[src/rtl/rv_thread_sched_if.sv]
// Launch / issue / retire handshake bundle between a pipeline (master) and the thread scheduler (slave).
interface rv_thread_sched_if #(
  parameter int TIDW = 2
) ();
  logic            start_valid;
  logic [TIDW-1:0] start_tid;
  logic [31:0]     start_pc;
  logic            issue_valid;
  logic [TIDW-1:0] issue_tid;
  logic [31:0]     issue_pc;
  logic            issue_ready;
  logic            ret_valid;
  logic [TIDW-1:0] ret_tid;
  logic [1:0]      ret_op;
  logic [31:0]     ret_pc;

  modport master (
    output start_valid, start_tid, start_pc, issue_ready,
    output ret_valid, ret_tid, ret_op, ret_pc,
    input  issue_valid, issue_tid, issue_pc
  );

  modport slave (
    input  start_valid, start_tid, start_pc, issue_ready,
    input  ret_valid, ret_tid, ret_op, ret_pc,
    output issue_valid, issue_tid, issue_pc
  );
endinterface

[src/rtl/rv_thread_sched.sv]
// Round-robin barrel scheduler for NTHREADS hardware threads; RV_SCHED_PERF_EN adds per-thread issue counters.
// Issue offer is combinational from registered state (0 cycles); offer stays put while issue_ready is low.
module rv_thread_sched #(
  parameter int NTHREADS = 4,
  parameter int TIDW     = 2
) (
  input  logic                  clk,
  input  logic                  rst_n,
  rv_thread_sched_if.slave      bus,
  input  logic [NTHREADS-1:0]   wake,
  output logic [2*NTHREADS-1:0] thread_state,
  output logic                  busy
`ifdef RV_SCHED_PERF_EN
  ,
  input  logic [TIDW-1:0]       perf_tid,
  output logic [31:0]           perf_count
`endif
);

  typedef enum logic [1:0] {
    IDLE   = 2'd0,
    READY  = 2'd1,
    ISSUED = 2'd2,
    WAIT   = 2'd3
  } thr_state_e;

  thr_state_e      state [NTHREADS];
  logic [31:0]     pc    [NTHREADS];
  logic [TIDW-1:0] rr_ptr;

  logic            sel_found;
  logic [TIDW-1:0] sel_tid;
  logic [TIDW-1:0] cand;
  logic            accept;

  // Search starts just past the last accepted thread; the final step wraps back onto rr_ptr itself.
  always_comb begin
    sel_found = 1'b0;
    sel_tid   = '0;
    cand      = '0;
    for (int k = 1; k <= NTHREADS; k++) begin
      cand = rr_ptr + TIDW'(k);
      if (!sel_found && state[cand] == READY) begin
        sel_found = 1'b1;
        sel_tid   = cand;
      end
    end
  end

  assign accept          = sel_found && bus.issue_ready;
  assign bus.issue_valid = sel_found;
  assign bus.issue_tid   = sel_found ? sel_tid : '0;
  assign bus.issue_pc    = sel_found ? pc[sel_tid] : 32'd0;

  always_ff @(posedge clk or negedge rst_n) begin
    if (!rst_n) begin
      for (int i = 0; i < NTHREADS; i++) begin
        state[i] <= IDLE;
        pc[i]    <= 32'd0;
      end
      rr_ptr <= TIDW'(NTHREADS - 1);
    end else begin
      if (accept) begin
        rr_ptr <= sel_tid;
      end
      for (int i = 0; i < NTHREADS; i++) begin
        case (state[i])
          IDLE: begin
            if (bus.start_valid && bus.start_tid == TIDW'(i)) begin
              state[i] <= READY;
              pc[i]    <= bus.start_pc;
            end
          end
          READY: begin
            if (accept && sel_tid == TIDW'(i)) begin
              state[i] <= ISSUED;
            end
          end
          ISSUED: begin
            if (bus.ret_valid && bus.ret_tid == TIDW'(i)) begin
              pc[i] <= bus.ret_pc;
              case (bus.ret_op)
                // A wake landing with the block retire must not be lost.
                2'd1:    state[i] <= wake[i] ? READY : WAIT;
                2'd2:    state[i] <= IDLE;
                default: state[i] <= READY;
              endcase
            end
          end
          WAIT: begin
            if (wake[i]) begin
              state[i] <= READY;
            end
          end
          default: state[i] <= IDLE;
        endcase
      end
    end
  end

  always_comb begin
    thread_state = '0;
    for (int i = 0; i < NTHREADS; i++) begin
      thread_state[2*i +: 2] = state[i];
    end
  end

  assign busy = |thread_state;

`ifdef RV_SCHED_PERF_EN
  logic [31:0] issue_cnt [NTHREADS];

  always_ff @(posedge clk or negedge rst_n) begin
    if (!rst_n) begin
      for (int i = 0; i < NTHREADS; i++) begin
        issue_cnt[i] <= 32'd0;
      end
    end else if (accept) begin
      issue_cnt[sel_tid] <= issue_cnt[sel_tid] + 32'd1;
    end
  end

  assign perf_count = issue_cnt[perf_tid];
`endif

endmodule

[src/flat_wrapper.sv]
// flat-port wrapper written by rule: the top's interface ports become plain ports
module rv_thread_sched_flat 
#(
  parameter int NTHREADS = 4,
  parameter int TIDW     = 2
)
  (clk, rst_n, wake, thread_state, busy, bus_start_valid, bus_start_tid, bus_start_pc, bus_issue_ready, bus_ret_valid, bus_ret_tid, bus_ret_op, bus_ret_pc, bus_issue_valid, bus_issue_tid, bus_issue_pc);
  rv_thread_sched_if #(.TIDW(TIDW)) bus_i ();
  input  logic clk;
  input  logic rst_n;
  input  logic [NTHREADS-1:0] wake;
  output logic [2*NTHREADS-1:0] thread_state;
  output logic busy;
  input wire logic [$bits(bus_i.start_valid)-1:0] bus_start_valid;
  input wire logic [$bits(bus_i.start_tid)-1:0] bus_start_tid;
  input wire logic [$bits(bus_i.start_pc)-1:0] bus_start_pc;
  input wire logic [$bits(bus_i.issue_ready)-1:0] bus_issue_ready;
  input wire logic [$bits(bus_i.ret_valid)-1:0] bus_ret_valid;
  input wire logic [$bits(bus_i.ret_tid)-1:0] bus_ret_tid;
  input wire logic [$bits(bus_i.ret_op)-1:0] bus_ret_op;
  input wire logic [$bits(bus_i.ret_pc)-1:0] bus_ret_pc;
  output wire logic [$bits(bus_i.issue_valid)-1:0] bus_issue_valid;
  output wire logic [$bits(bus_i.issue_tid)-1:0] bus_issue_tid;
  output wire logic [$bits(bus_i.issue_pc)-1:0] bus_issue_pc;
  assign bus_i.start_valid = bus_start_valid;
  assign bus_i.start_tid = bus_start_tid;
  assign bus_i.start_pc = bus_start_pc;
  assign bus_i.issue_ready = bus_issue_ready;
  assign bus_i.ret_valid = bus_ret_valid;
  assign bus_i.ret_tid = bus_ret_tid;
  assign bus_i.ret_op = bus_ret_op;
  assign bus_i.ret_pc = bus_ret_pc;
  assign bus_issue_valid = bus_i.issue_valid;
  assign bus_issue_tid = bus_i.issue_tid;
  assign bus_issue_pc = bus_i.issue_pc;
  rv_thread_sched #(.NTHREADS(NTHREADS), .TIDW(TIDW)) u_core (.clk(clk), .rst_n(rst_n), .bus(bus_i), .wake(wake), .thread_state(thread_state), .busy(busy));
endmodule
[config.mk]
export PLATFORM = ihp-sg13g2
export DESIGN_NAME = rv_thread_sched_flat
export DESIGN_NICKNAME = d
export VERILOG_FILES = /design/src/rtl/rv_thread_sched_if.sv /design/src/rtl/rv_thread_sched.sv /design/src/flat_wrapper.sv
export SDC_FILE = /design/constraint.sdc
export NUM_CORES = 1
export LEC_CHECK = 0
export BUFFER_PORTS_ARGS = -buffer_cell sg13g2_buf_2
export CORE_MARGIN = 30
export CORE_UTILIZATION = 56
export DETAILED_ROUTE_END_ITERATION = 16
export HOLD_SLACK_MARGIN = 0.03
export PLACE_DENSITY = 0.83
export SLEW_MARGIN = 10
export SYNTH_ARGS = -nofsm -noshare
export SYNTH_HDL_FRONTEND = slang
export SYNTH_SLANG_ARGS = --single-unit
[constraint.sdc]
create_clock -name clk -period 1.85 [get_ports clk]
set_clock_uncertainty 0.2 [all_clocks]
set_input_delay 0.2775 -clock clk [delete_from_list [all_inputs] [get_ports clk]]
set_output_delay 0.2775 -clock clk [all_outputs]
set_load 0.03 [all_outputs]
After elaboration in Yosys (flattened, before gate mapping) --
Cells that the tools add are included.
Word-level totals: register bits 138, output and inout bits 44
Cells by class: add/subtract/negate cells 3, magnitude comparators 5, equal/unequal tests 43, muxes and demuxes 65, bitwise logic cells 5, reductions and logical operators 39
Operator list (number):
- 2-to-1 mux 32 bit | 11
- case mux 32 bit (2 select lines) | 4
- 2-to-1 mux 2 bit | 33
- binary-select mux 32 bit (select 2 bit) | 1
- case mux 2 bit (4 select lines) | 4
- equality test 2 bit (second input constant) | 15
- equality test 2 x 1 -> 1 bit (second input constant) | 12
- inequality test 2 x 1 -> 1 bit (second input constant) | 12
- binary-select mux 2 bit (select 2 bit) | 4
- logical AND 1 bit | 16
- case mux 2 bit (2 select lines) | 4
- AND reduction 4 bit | 4
- greater-or-equal comparator 3 bit (second input constant) | 5
- NOT 2 -> 3 bit | 5
- zero test 2 bit | 7
- AND reduction 3 bit | 4
- inequality test 2 bit (second input constant) | 4
- nonzero test 2 bit | 4
- OR reduction 8 bit | 1
- adder 2 bit (second input constant) | 2
- 2-to-1 mux 1 bit | 4
- zero test 1 bit | 3
- adder 2 x 1 -> 2 bit (second input constant) | 1

Depth between registers and ports, before layout --
Gate-level depths: netlist of run 1.
depth in word-level cells 21, depth in mapped cells 11, mapped depth without buffers 7

Worst setup path after synthesis of run 1 --
Ideal clock, no wire load.
path type reg-to-output, start point reg u_core.state (netlist bit u_core.thread_state[4]), end point out bus_issue_pc[4], data arrival time 1.438 ns, required time 1.372 ns, path slack -0.065 ns, cell stages (with the launch flop) 12, path buffers 4, cells stage by stage dfrbpq_1 buf_16 nor2b_2 a21oi_2 o21ai_1 and2_2 buf_8 inv_8 buf_16 buf_16 mux4_1 and2_1
Between the ends: cells in the longest elaborated chain, start to end 19
Ends and longest elaborated chain:
- start, declared | RTL line rv_thread_sched.sv:27 | thr_state_e state [NTHREADS];
- start signal, assigned by index | RTL line rv_thread_sched.sv:84 | 2'd1: state[i] <= wake[i] ? READY : WAIT;
- binary-select mux 2 bit (select 2 bit) | RTL line rv_thread_sched.sv:43 | if (!sel_found && state[cand] == READY) begin
- 2-to-1 mux 2 bit (implied by the code) (2 in a row) | RTL line rv_thread_sched.sv:43
- equality test 2 x 1 -> 1 bit | RTL line rv_thread_sched.sv:43
- 2-to-1 mux 1 bit | RTL line rv_thread_sched.sv:43
- zero test 1 bit | RTL line rv_thread_sched.sv:43
- logical AND 1 bit | RTL line rv_thread_sched.sv:43
- 2-to-1 mux 1 bit | RTL line rv_thread_sched.sv:43
- zero test 1 bit | RTL line rv_thread_sched.sv:43
- logical AND 1 bit | RTL line rv_thread_sched.sv:43
- 2-to-1 mux 1 bit | RTL line rv_thread_sched.sv:43
- zero test 1 bit | RTL line rv_thread_sched.sv:43
- logical AND 1 bit | RTL line rv_thread_sched.sv:43
- 2-to-1 mux 2 bit | RTL line rv_thread_sched.sv:43
- NOT 2 -> 3 bit (implied by the code) | RTL line rv_thread_sched.sv:53 | assign bus.issue_pc = sel_found ? pc[sel_tid] : 32'd0;
- binary-select mux 32 bit (select 2 bit) | RTL line rv_thread_sched.sv:53
- 2-to-1 mux 32 bit (implied by the code) (2 in a row) | RTL line rv_thread_sched.sv:53
- 2-to-1 mux 32 bit (*) | RTL line rv_thread_sched.sv:53
- end, declared | RTL line flat_wrapper.sv:24 | output wire logic [$bits(bus_i.issue_pc)-1:0] bus_issue_pc;
Every way passes the cells marked *; elsewhere a longest branch is shown, timed or not. The select of a mux whose other input is x is not followed.

Worst setup path after layout of run 1 --
start point reg u_core.state (netlist bit u_core.thread_state[6]), end point out bus_issue_pc[6]
Same word-level chain as after synthesis.

==> results of run 1 <==
## power by group
part / internal [mW] / switching, mW
combinational: 6.32 / 4.82
clock: 2.58 / 1.13
sequential: 5.96 / 0.627
total: 14.9 / 6.58
## how the worst min path moves through the flow
stage,startpoint,end,slack [ns],cells after the start
finish,bus_ret_valid,u_core.thread_state[2]$_DFFE_PN0P_,0.06,4
global route,bus_ret_valid,u_core.thread_state[2]$_DFFE_PN0P_,0.06,4
CTS,bus_ret_valid,u_core.thread_state[2]$_DFFE_PN0P_,0.03,4
detailed placement,u_core.pc[123]$_DFFE_PN0P_,u_core.pc[123]$_DFFE_PN0P_,0.09,2
global placement,u_core.pc[118]$_DFFE_PN0P_,u_core.pc[118]$_DFFE_PN0P_,0.09,2
floorplan,u_core.pc[64]$_DFFE_PN0P_,u_core.pc[64]$_DFFE_PN0P_,0.08,2
## state kept, by name, indices dropped and copies added, names as in the netlist
register and flops:
u_core.pc 128, u_core.thread_state 8, u_core.rr_ptr 2
## critical path: stages, from the launching register on
cell and delay (ns):
dfrbpq_2 0.18, nor2b_2 0.12, nor2b_2 0.13, a22oi_1 0.07, and2_2 0.13, inv_8 0.05
buf_16 0.08, buf_2 0.09, mux4_1 0.28, and2_2 0.13, buf_8 0.08
## cells in the final DEF (no fill, tap or decap), types with 2 or more instances in the layout
cell	count
buf_1	127
a21oi_1	266
buf_4	7
dlygate4sd3_1	96
nor2b_2	4
nor2_1	136
or2_2	2
nand3b_1	2
and2_1	154
o21ai_1	11
nor2b_1	5
inv_1	17
dfrbpq_1	134
and2_2	12
buf_2	122
buf_8	76
nor3_1	2
mux4_1	32
nand3_1	2
buf_16	26
nand2b_1	8
dfrbpq_2	4
nand4_1	3
a22oi_1	7
nand2_1	14
nor4_1	2
## layer usage
layer,vias to the layer above,part of all wire
Metal1,3975,-
Metal2,3987,0.49
Metal3,509,0.43
Metal4,11,0.087
Metal5,-,0.0019
## final cells by class
| cell class | instances | area share |
|---|---|---|
| sequential | 138 | 0.332 |
| multi-input combinational | 669 | 0.335 |
| timing repair buffer | 404 | 0.253 |
| inverter | 8 | 0.00276 |
| clock inverter | 10 | 0.00267 |
| clock buffer | 50 | 0.0742 |
## metrics by stage
step	total power, mW	setup TNS, ns	utilization	worst slack, ns
global route	22.3	-10.19	0.801	-0.413
detailed placement	14.6	0	0.637	0.0149
floorplan	12.3	0	-	0.00866
finish	21.4	-7.82	0.801	-0.339
CTS	19.8	-7.75	0.778	-0.261
global placement	14.5	0	0.637	0.0635
## logic make-up (layout without fill, tap and decap cells)
group / after synthesis / after routing / synth area share
simple gates: 350 / 350 / 0.203
mux: 33 / 33 / 0.0852
flops: 138 / 138 / 0.466
buf+inv: 87 / 472 / 0.0661
compound gates: 286 / 286 / 0.180
## repair_timing
action                                  4_1_cts  5_1_grt
pin swaps                                     5        8
endpoints found under the setup margin       35       52
endpoints found under the hold margin       138        0
resized for setup                            49       58
setup buffers                                10       19
hold buffers                                 96        0
==> summary.md, run 1 <==
| Metric | Value |
|---|---|
| Status | `finished with violations` |
| Violated checks | `fanout limit, setup timing` |
| Worst R2R End | `u_core.pc[73]$_DFFE_PN0P_` |
| Final setup margin | `-0.339 ns` |
| Maximum vdd drop | `17.4 mV` |
| Measured slew at the worst slew-check pin | `0.388 ns` |
| Clock Tree Root | `buf_8` |
| Final period util | `1.18` |
| Initial antenna violation count | `0` |
| Worst Path Required | `1.37 ns` |
| Unrepaired setup endpoints after global routing | `yes` |
| Final Hold Vio Count | `0` |
| Drt via density | `6.63` |
| RD Place Congestion | `0.562` |
| Max-slew headroom | `0.845` |
| Post-synthesis sequential area ratio | `0.466` |
| Mapped cell area | `0.0145 mm2` |
| Hold/Removal Path Class | `in -> reg` |
| Sequential cell area | `0.00677 mm2` |
| # fillers | `870` |
| Metal2 Wirelength | `20600 um` |
| Finish-stage setup viols | `34` |
| Metal3 global-route usage | `0.170` |
| Die H | `221 um` |
| Critical path type | `reg -> out` |
| CP Data Arrival Time | `1.71 ns` |
| DR WL Metal3 | `18000 um` |
| Gate count of the mapped netlist | `894` |
| Share of the synthesized area in the top cell type | `0.466` |
| Count leader, synth | `a21oi_1` |
| First-pass GRT wire length | `60600 um` |
| Via count | `8482` |
| Metal4 WL post-DR | `3690 um` |
| CP endpoint | `bus_issue_pc[6]` |
| Gr busiest metal | `Metal2` |
| Metal2 usage | `0.264` |
| Die width | `221 um` |
| Max-fanout violation count | `1` |
| # DRC | `0` |
| GR Util Metal4 | `0.00913` |
| Worst R2R Start | `u_core.thread_state[3]$_DFFE_PN0P_` |
| Worst-Skew Late Latency | `0.37 ns` |
| DRT Wirelength | `42300 um` |
| Placeable core area | `0.0255 mm2` |
| Maximum number of pins on one net before global-route repair | `17` |
| Post-route cell area | `0.0204 mm2` |
| Drt pass-1 iters | `5` |
| WL/cell | `33.1 um` |
| Total Nets Final | `1349` |
| R2R cell count | `7` |
| CP startpoint kind | `flop` |
| Vias in the first global route | `8177` |
| Synth Warn # | `1` |
| Synth unique cells | `30` |
| Max Fclk | `457 MHz` |
| Max-cap violations | `0` |
| I/O pin total | `123` |
| GRT Residual Overflow | `0` |
| Ranking of synthesized cells by area | `dfrbpq_1 (47%), a21oi_1 (17%), and2_1 (10%)` |
| Most used DFF post-synth | `dfrbpq_1` |
| Total nets after synthesis | `973` |
| CP endpoint kind | `primary output` |
| Die Area | `0.0488 mm2` |
| Reg clk slew, reported paths | `0.02 ns` |
| H-tree depth | `5` |
| Critical Path Source | `u_core.thread_state[6]$_DFFE_PN0P_` |
| TritonCTS clock tree | `done` |
| Non-filler cells, final | `1279` |
| DRT iter0 DRCs | `639` |
| Synth area leader | `dfrbpq_1` |
| Clock sink count | `138` |
| Tap Count | `0` |
| Post-DP Area | `0.0162 mm2` |
| #FFs+latches synth | `138` |
| Post-DRT Antenna Nets | `0` |
| Total GRT Usage | `0.108` |
| Initial Util | `0.570` |
| # diodes | `0` |
| Cell Rows | `42` |
| Synth top cells by count | `a21oi_1 (266), and2_1 (165), dfrbpq_1 (138), nor2_1 (136), buf_1 (47)` |
| DP HPWL | `27000 um` |
| Port buffer count | `122` |
| Final Hold Slack | `0.0599 ns` |
| Inserted Clock Buffers | `49` |
| Tmin final | `2.19 ns` |
| Setup slack, reg-to-reg | `0 ns` |
| Placed insts | `1094` |
| Final Max Tran Viols | `0` |
| Syn-to-layout area delta | `40.4%` |
| Crit path max fanout | `4` |
| Multi-input gate area | `0.00683 mm2` |
| Syn_area_per_cell | `16.2 um2` |
| Ratio of cells with drive above 1 in the final layout | `0.202` |
| Power per cell area | `1050 mW/mm2` |
| Clock Tree Buf Depth | `3` |
| LEAKAGE | `547 nW` |
No activity file was read; power rests on OpenSTA's default activity.
==> run 2: changes to the inputs <==
- CELL_PAD_IN_SITES_DETAIL_PLACEMENT: default -> 1
- CELL_PAD_IN_SITES_GLOBAL_PLACEMENT: default -> 1
- CORE_UTILIZATION: 56 -> 46
- PLACE_DENSITY: 0.83 -> 0.85
==> run 2 against run 1 <==
Compared with the run above:
- the run still ends with fanout limit, setup timing unresolved
- total power shrank 5.9%
- die area grew 16%
- flip-flop and latch count is the same
- sequential share of layout area grew 1.2 points
- via count shrank 3.9%
- count of clock-buffer cells in the layout grew 1
- cell count shrank 2.7%
- critical path depth shrank 1
- hold slack lost 0.0042 ns
- first-iteration DRC count shrank 31%
- worst setup slack gained 0.055 ns
- register-to-register slack gained 0.09 ns
- critical endpoint is now bus_issue_pc[14]
- largest cell class unchanged
- largest power group unchanged
- highest routed layer unchanged
==> summary.md, run 2 (synthesized netlist as in run 1, its figures left out) <==
| Metric | Value |
|---|---|
| Max-slew headroom | `0.840` |
| Combinational share of power | `0.487` |
| CP Data Arrival Time | `1.66 ns` |
| RD Place Congestion | `0.549` |
| Final setup margin | `-0.284 ns` |
| # diodes | `0` |
| Commonest non-fill, non-tap cell in the layout | `a21oi_1` |
| Syn-to-layout area delta | `35.4%` |
| Slowest CP cell | `mux4_1` |
| Total power | `20.2 mW` |
| Total GRT Usage | `0.102` |
| Final Hold Slack | `0.0557 ns` |
| CP peak stage delay | `0.25 ns` |
| CP endpoint kind | `primary output` |
| Ratio of cells with drive above 1 in the final layout | `0.193` |
| TritonCTS clock tree | `done` |
| Worst-Skew Late Latency | `0.37 ns` |
| Reg clk slew, reported paths | `0.02 ns` |
| Max-fanout violation count | `1` |
| DRT Wirelength | `44500 um` |
| Die Area | `0.0565 mm2` |
| DRT iter0 DRCs | `439` |
| # DRC | `0` |
| Buf/Inv on CP | `3` |
| Clock Tree Buf Depth | `3` |
| First-pass GRT wire length | `66800 um` |
| Reg with most FFs | `u_core.pc` |
| I/O pin total | `123` |
| Most frequent cells in the layout | `a21oi_1 (265), and2_1 (159), nor2_1 (136)` |
| Max Fclk | `469 MHz` |
| Critical path type | `reg -> out` |
| H-tree depth | `5` |
| Clk network pwr share | `0.188` |
| Unrepaired setup endpoints after global routing | `yes` |
| Top Family by Delay on Critical Path | `simple AND/OR/NAND/NOR gates` |
| Placeable core area | `0.0308 mm2` |
| Clock Tree Root | `buf_8` |
| Power Internal | `13.7 mW` |
| Crit path max fanout | `8` |
| DP HPWL | `30300 um` |
| Inserted Clock Buffers | `49` |
| Die width | `238 um` |
| Register share of total power | `0.325` |
| Final Max Tran Viols | `0` |
| Final period util | `1.15` |
| Hold/Removal Path Class | `in -> reg` |
| Vias in the first global route | `8643` |
| Tap Count | `0` |
| Switching power | `6.44 mW` |
| Measured slew at the worst slew-check pin | `0.402 ns` |
| Tmin final | `2.13 ns` |
| Multi-input gate area | `0.00683 mm2` |
| Max-cap violations | `0` |
| Post-DRT Antenna Nets | `0` |
| Clock sink count | `138` |
| Worst Path Required | `1.37 ns` |
| Drt via density | `6.55` |
| Cell Rows | `46` |
| Final Hold Vio Count | `0` |
| Sw Share | `0.320` |
| Drt pass-1 iters | `4` |
| Largest register FFs | `128` |
| Initial antenna violation count | `0` |
| Sequential cell area | `0.00677 mm2` |
| Via count | `8152` |
| CP startpoint kind | `flop` |
| LEAKAGE | `742 nW` |
| Setup slack, reg-to-reg | `0.09 ns` |
| Status | `finished with violations` |
| Maximum vdd drop | `18.0 mV` |
| Maximum number of pins on one net before global-route repair | `17` |
| # fillers | `1927` |
| Power per cell area | `1030 mW/mm2` |
| Die H | `238 um` |
| WL/cell | `35.7 um` |
| Finish-stage setup viols | `33` |
| Cell breakdown of the critical path | `nor2b_2, nor2b_2, a22oi_1, and2_2, inv_8, buf_4, mux4_1, and2_1, buf_4` |
| Initial Util | `0.471` |
| Total Nets Final | `1314` |
| GRT Residual Overflow | `0` |
| Port buffer count | `122` |
| Violated checks | `fanout limit, setup timing` |
==> run 2: changes by cell type in the layout (fill, tap and decap cells not counted), sizes merged <==
cell / previous run / this run
buf: 358 / 339
dlygate4sd3: 96 / 81
==> run 2: what timing repair did <==
action | CTS | global route
setup buffers | 13 | 4
pin swaps | 7 | 7
endpoints found under the setup margin | 35 | 52
resized for setup | 66 | 18
hold buffers | 82 | 0
hold endpoints to repair | 137 | 0
==> run 2: final timing paths <==
kind                                                      end  depth (start not counted)                               start
max                                          bus_issue_pc[14]                          9  u_core.thread_state[6]$_DFFE_PN0P_
min                        u_core.thread_state[4]$_DFFE_PN0P_                          5                     bus_start_valid
max reg2reg                         u_core.pc[45]$_DFFE_PN0P_                          6  u_core.thread_state[5]$_DFFE_PN0P_
min reg2reg                         u_core.pc[68]$_DFFE_PN0P_                          2           u_core.pc[68]$_DFFE_PN0P_
max in group asynchronous           u_core.pc[15]$_DFFE_PN0P_                          4                               rst_n
min in group asynchronous          u_core.pc[123]$_DFFE_PN0P_                          2                               rst_n
==> run 2: routing by layer <==
metal   GRT usage  wire length (um)
Metal5          0                 4
Metal4    0.00439              1800
Metal3      0.157             19100
Metal2      0.258             23600
==> run 2: worst register-to-register path, delay by kind of cell, from the launching register on <==
| family | cells | stage delay [ns] |
|---|---|---|
| compound gates | 2 | 0.15 |
| simple gates | 1 | 0.38 |
| flops | 1 | 0.21 |
| buf+inv | 3 | 0.70 |
==> run 2: layout make-up <==
| class | instances | share of cell area |
|---|---|---|
| sequential | 138 | 0.344 |
| inverter | 8 | 0.00286 |
| timing repair buffer | 369 | 0.225 |
| clock buffer | 51 | 0.0773 |
| clock inverter | 10 | 0.00277 |
| multi-input combinational | 669 | 0.347 |
==> run 2: power groups by stage <==
stage | Combinational (mW) | Sequential, mW | Clock (mW)
detailed placement | 8.11 | 6.53 | 0
global placement | 7.89 | 6.49 | 0
finish | 9.83 | 6.55 | 3.79
global route | 10.4 | 6.66 | 3.93
CTS | 9.52 | 6.52 | 3.75
floorplan | 5.94 | 6.36 | 0
==> run 2: metrics by stage <==
step           utilization  cells  setup slack, ns  cell area [um2]  setup TNS (ns)
6_report             0.638   1245           -0.284            19700           -7.58
3_5_place_dp         0.523   1088           0.0283            16100               0
5_1_grt              0.638   1245           -0.355            19700          -10.31
2_1_floorplan            -    894          0.00866            14500               0
3_3_place_gp         0.523   1088           0.0739            16100               0
4_1_cts              0.635   1243           -0.291            19500           -8.71
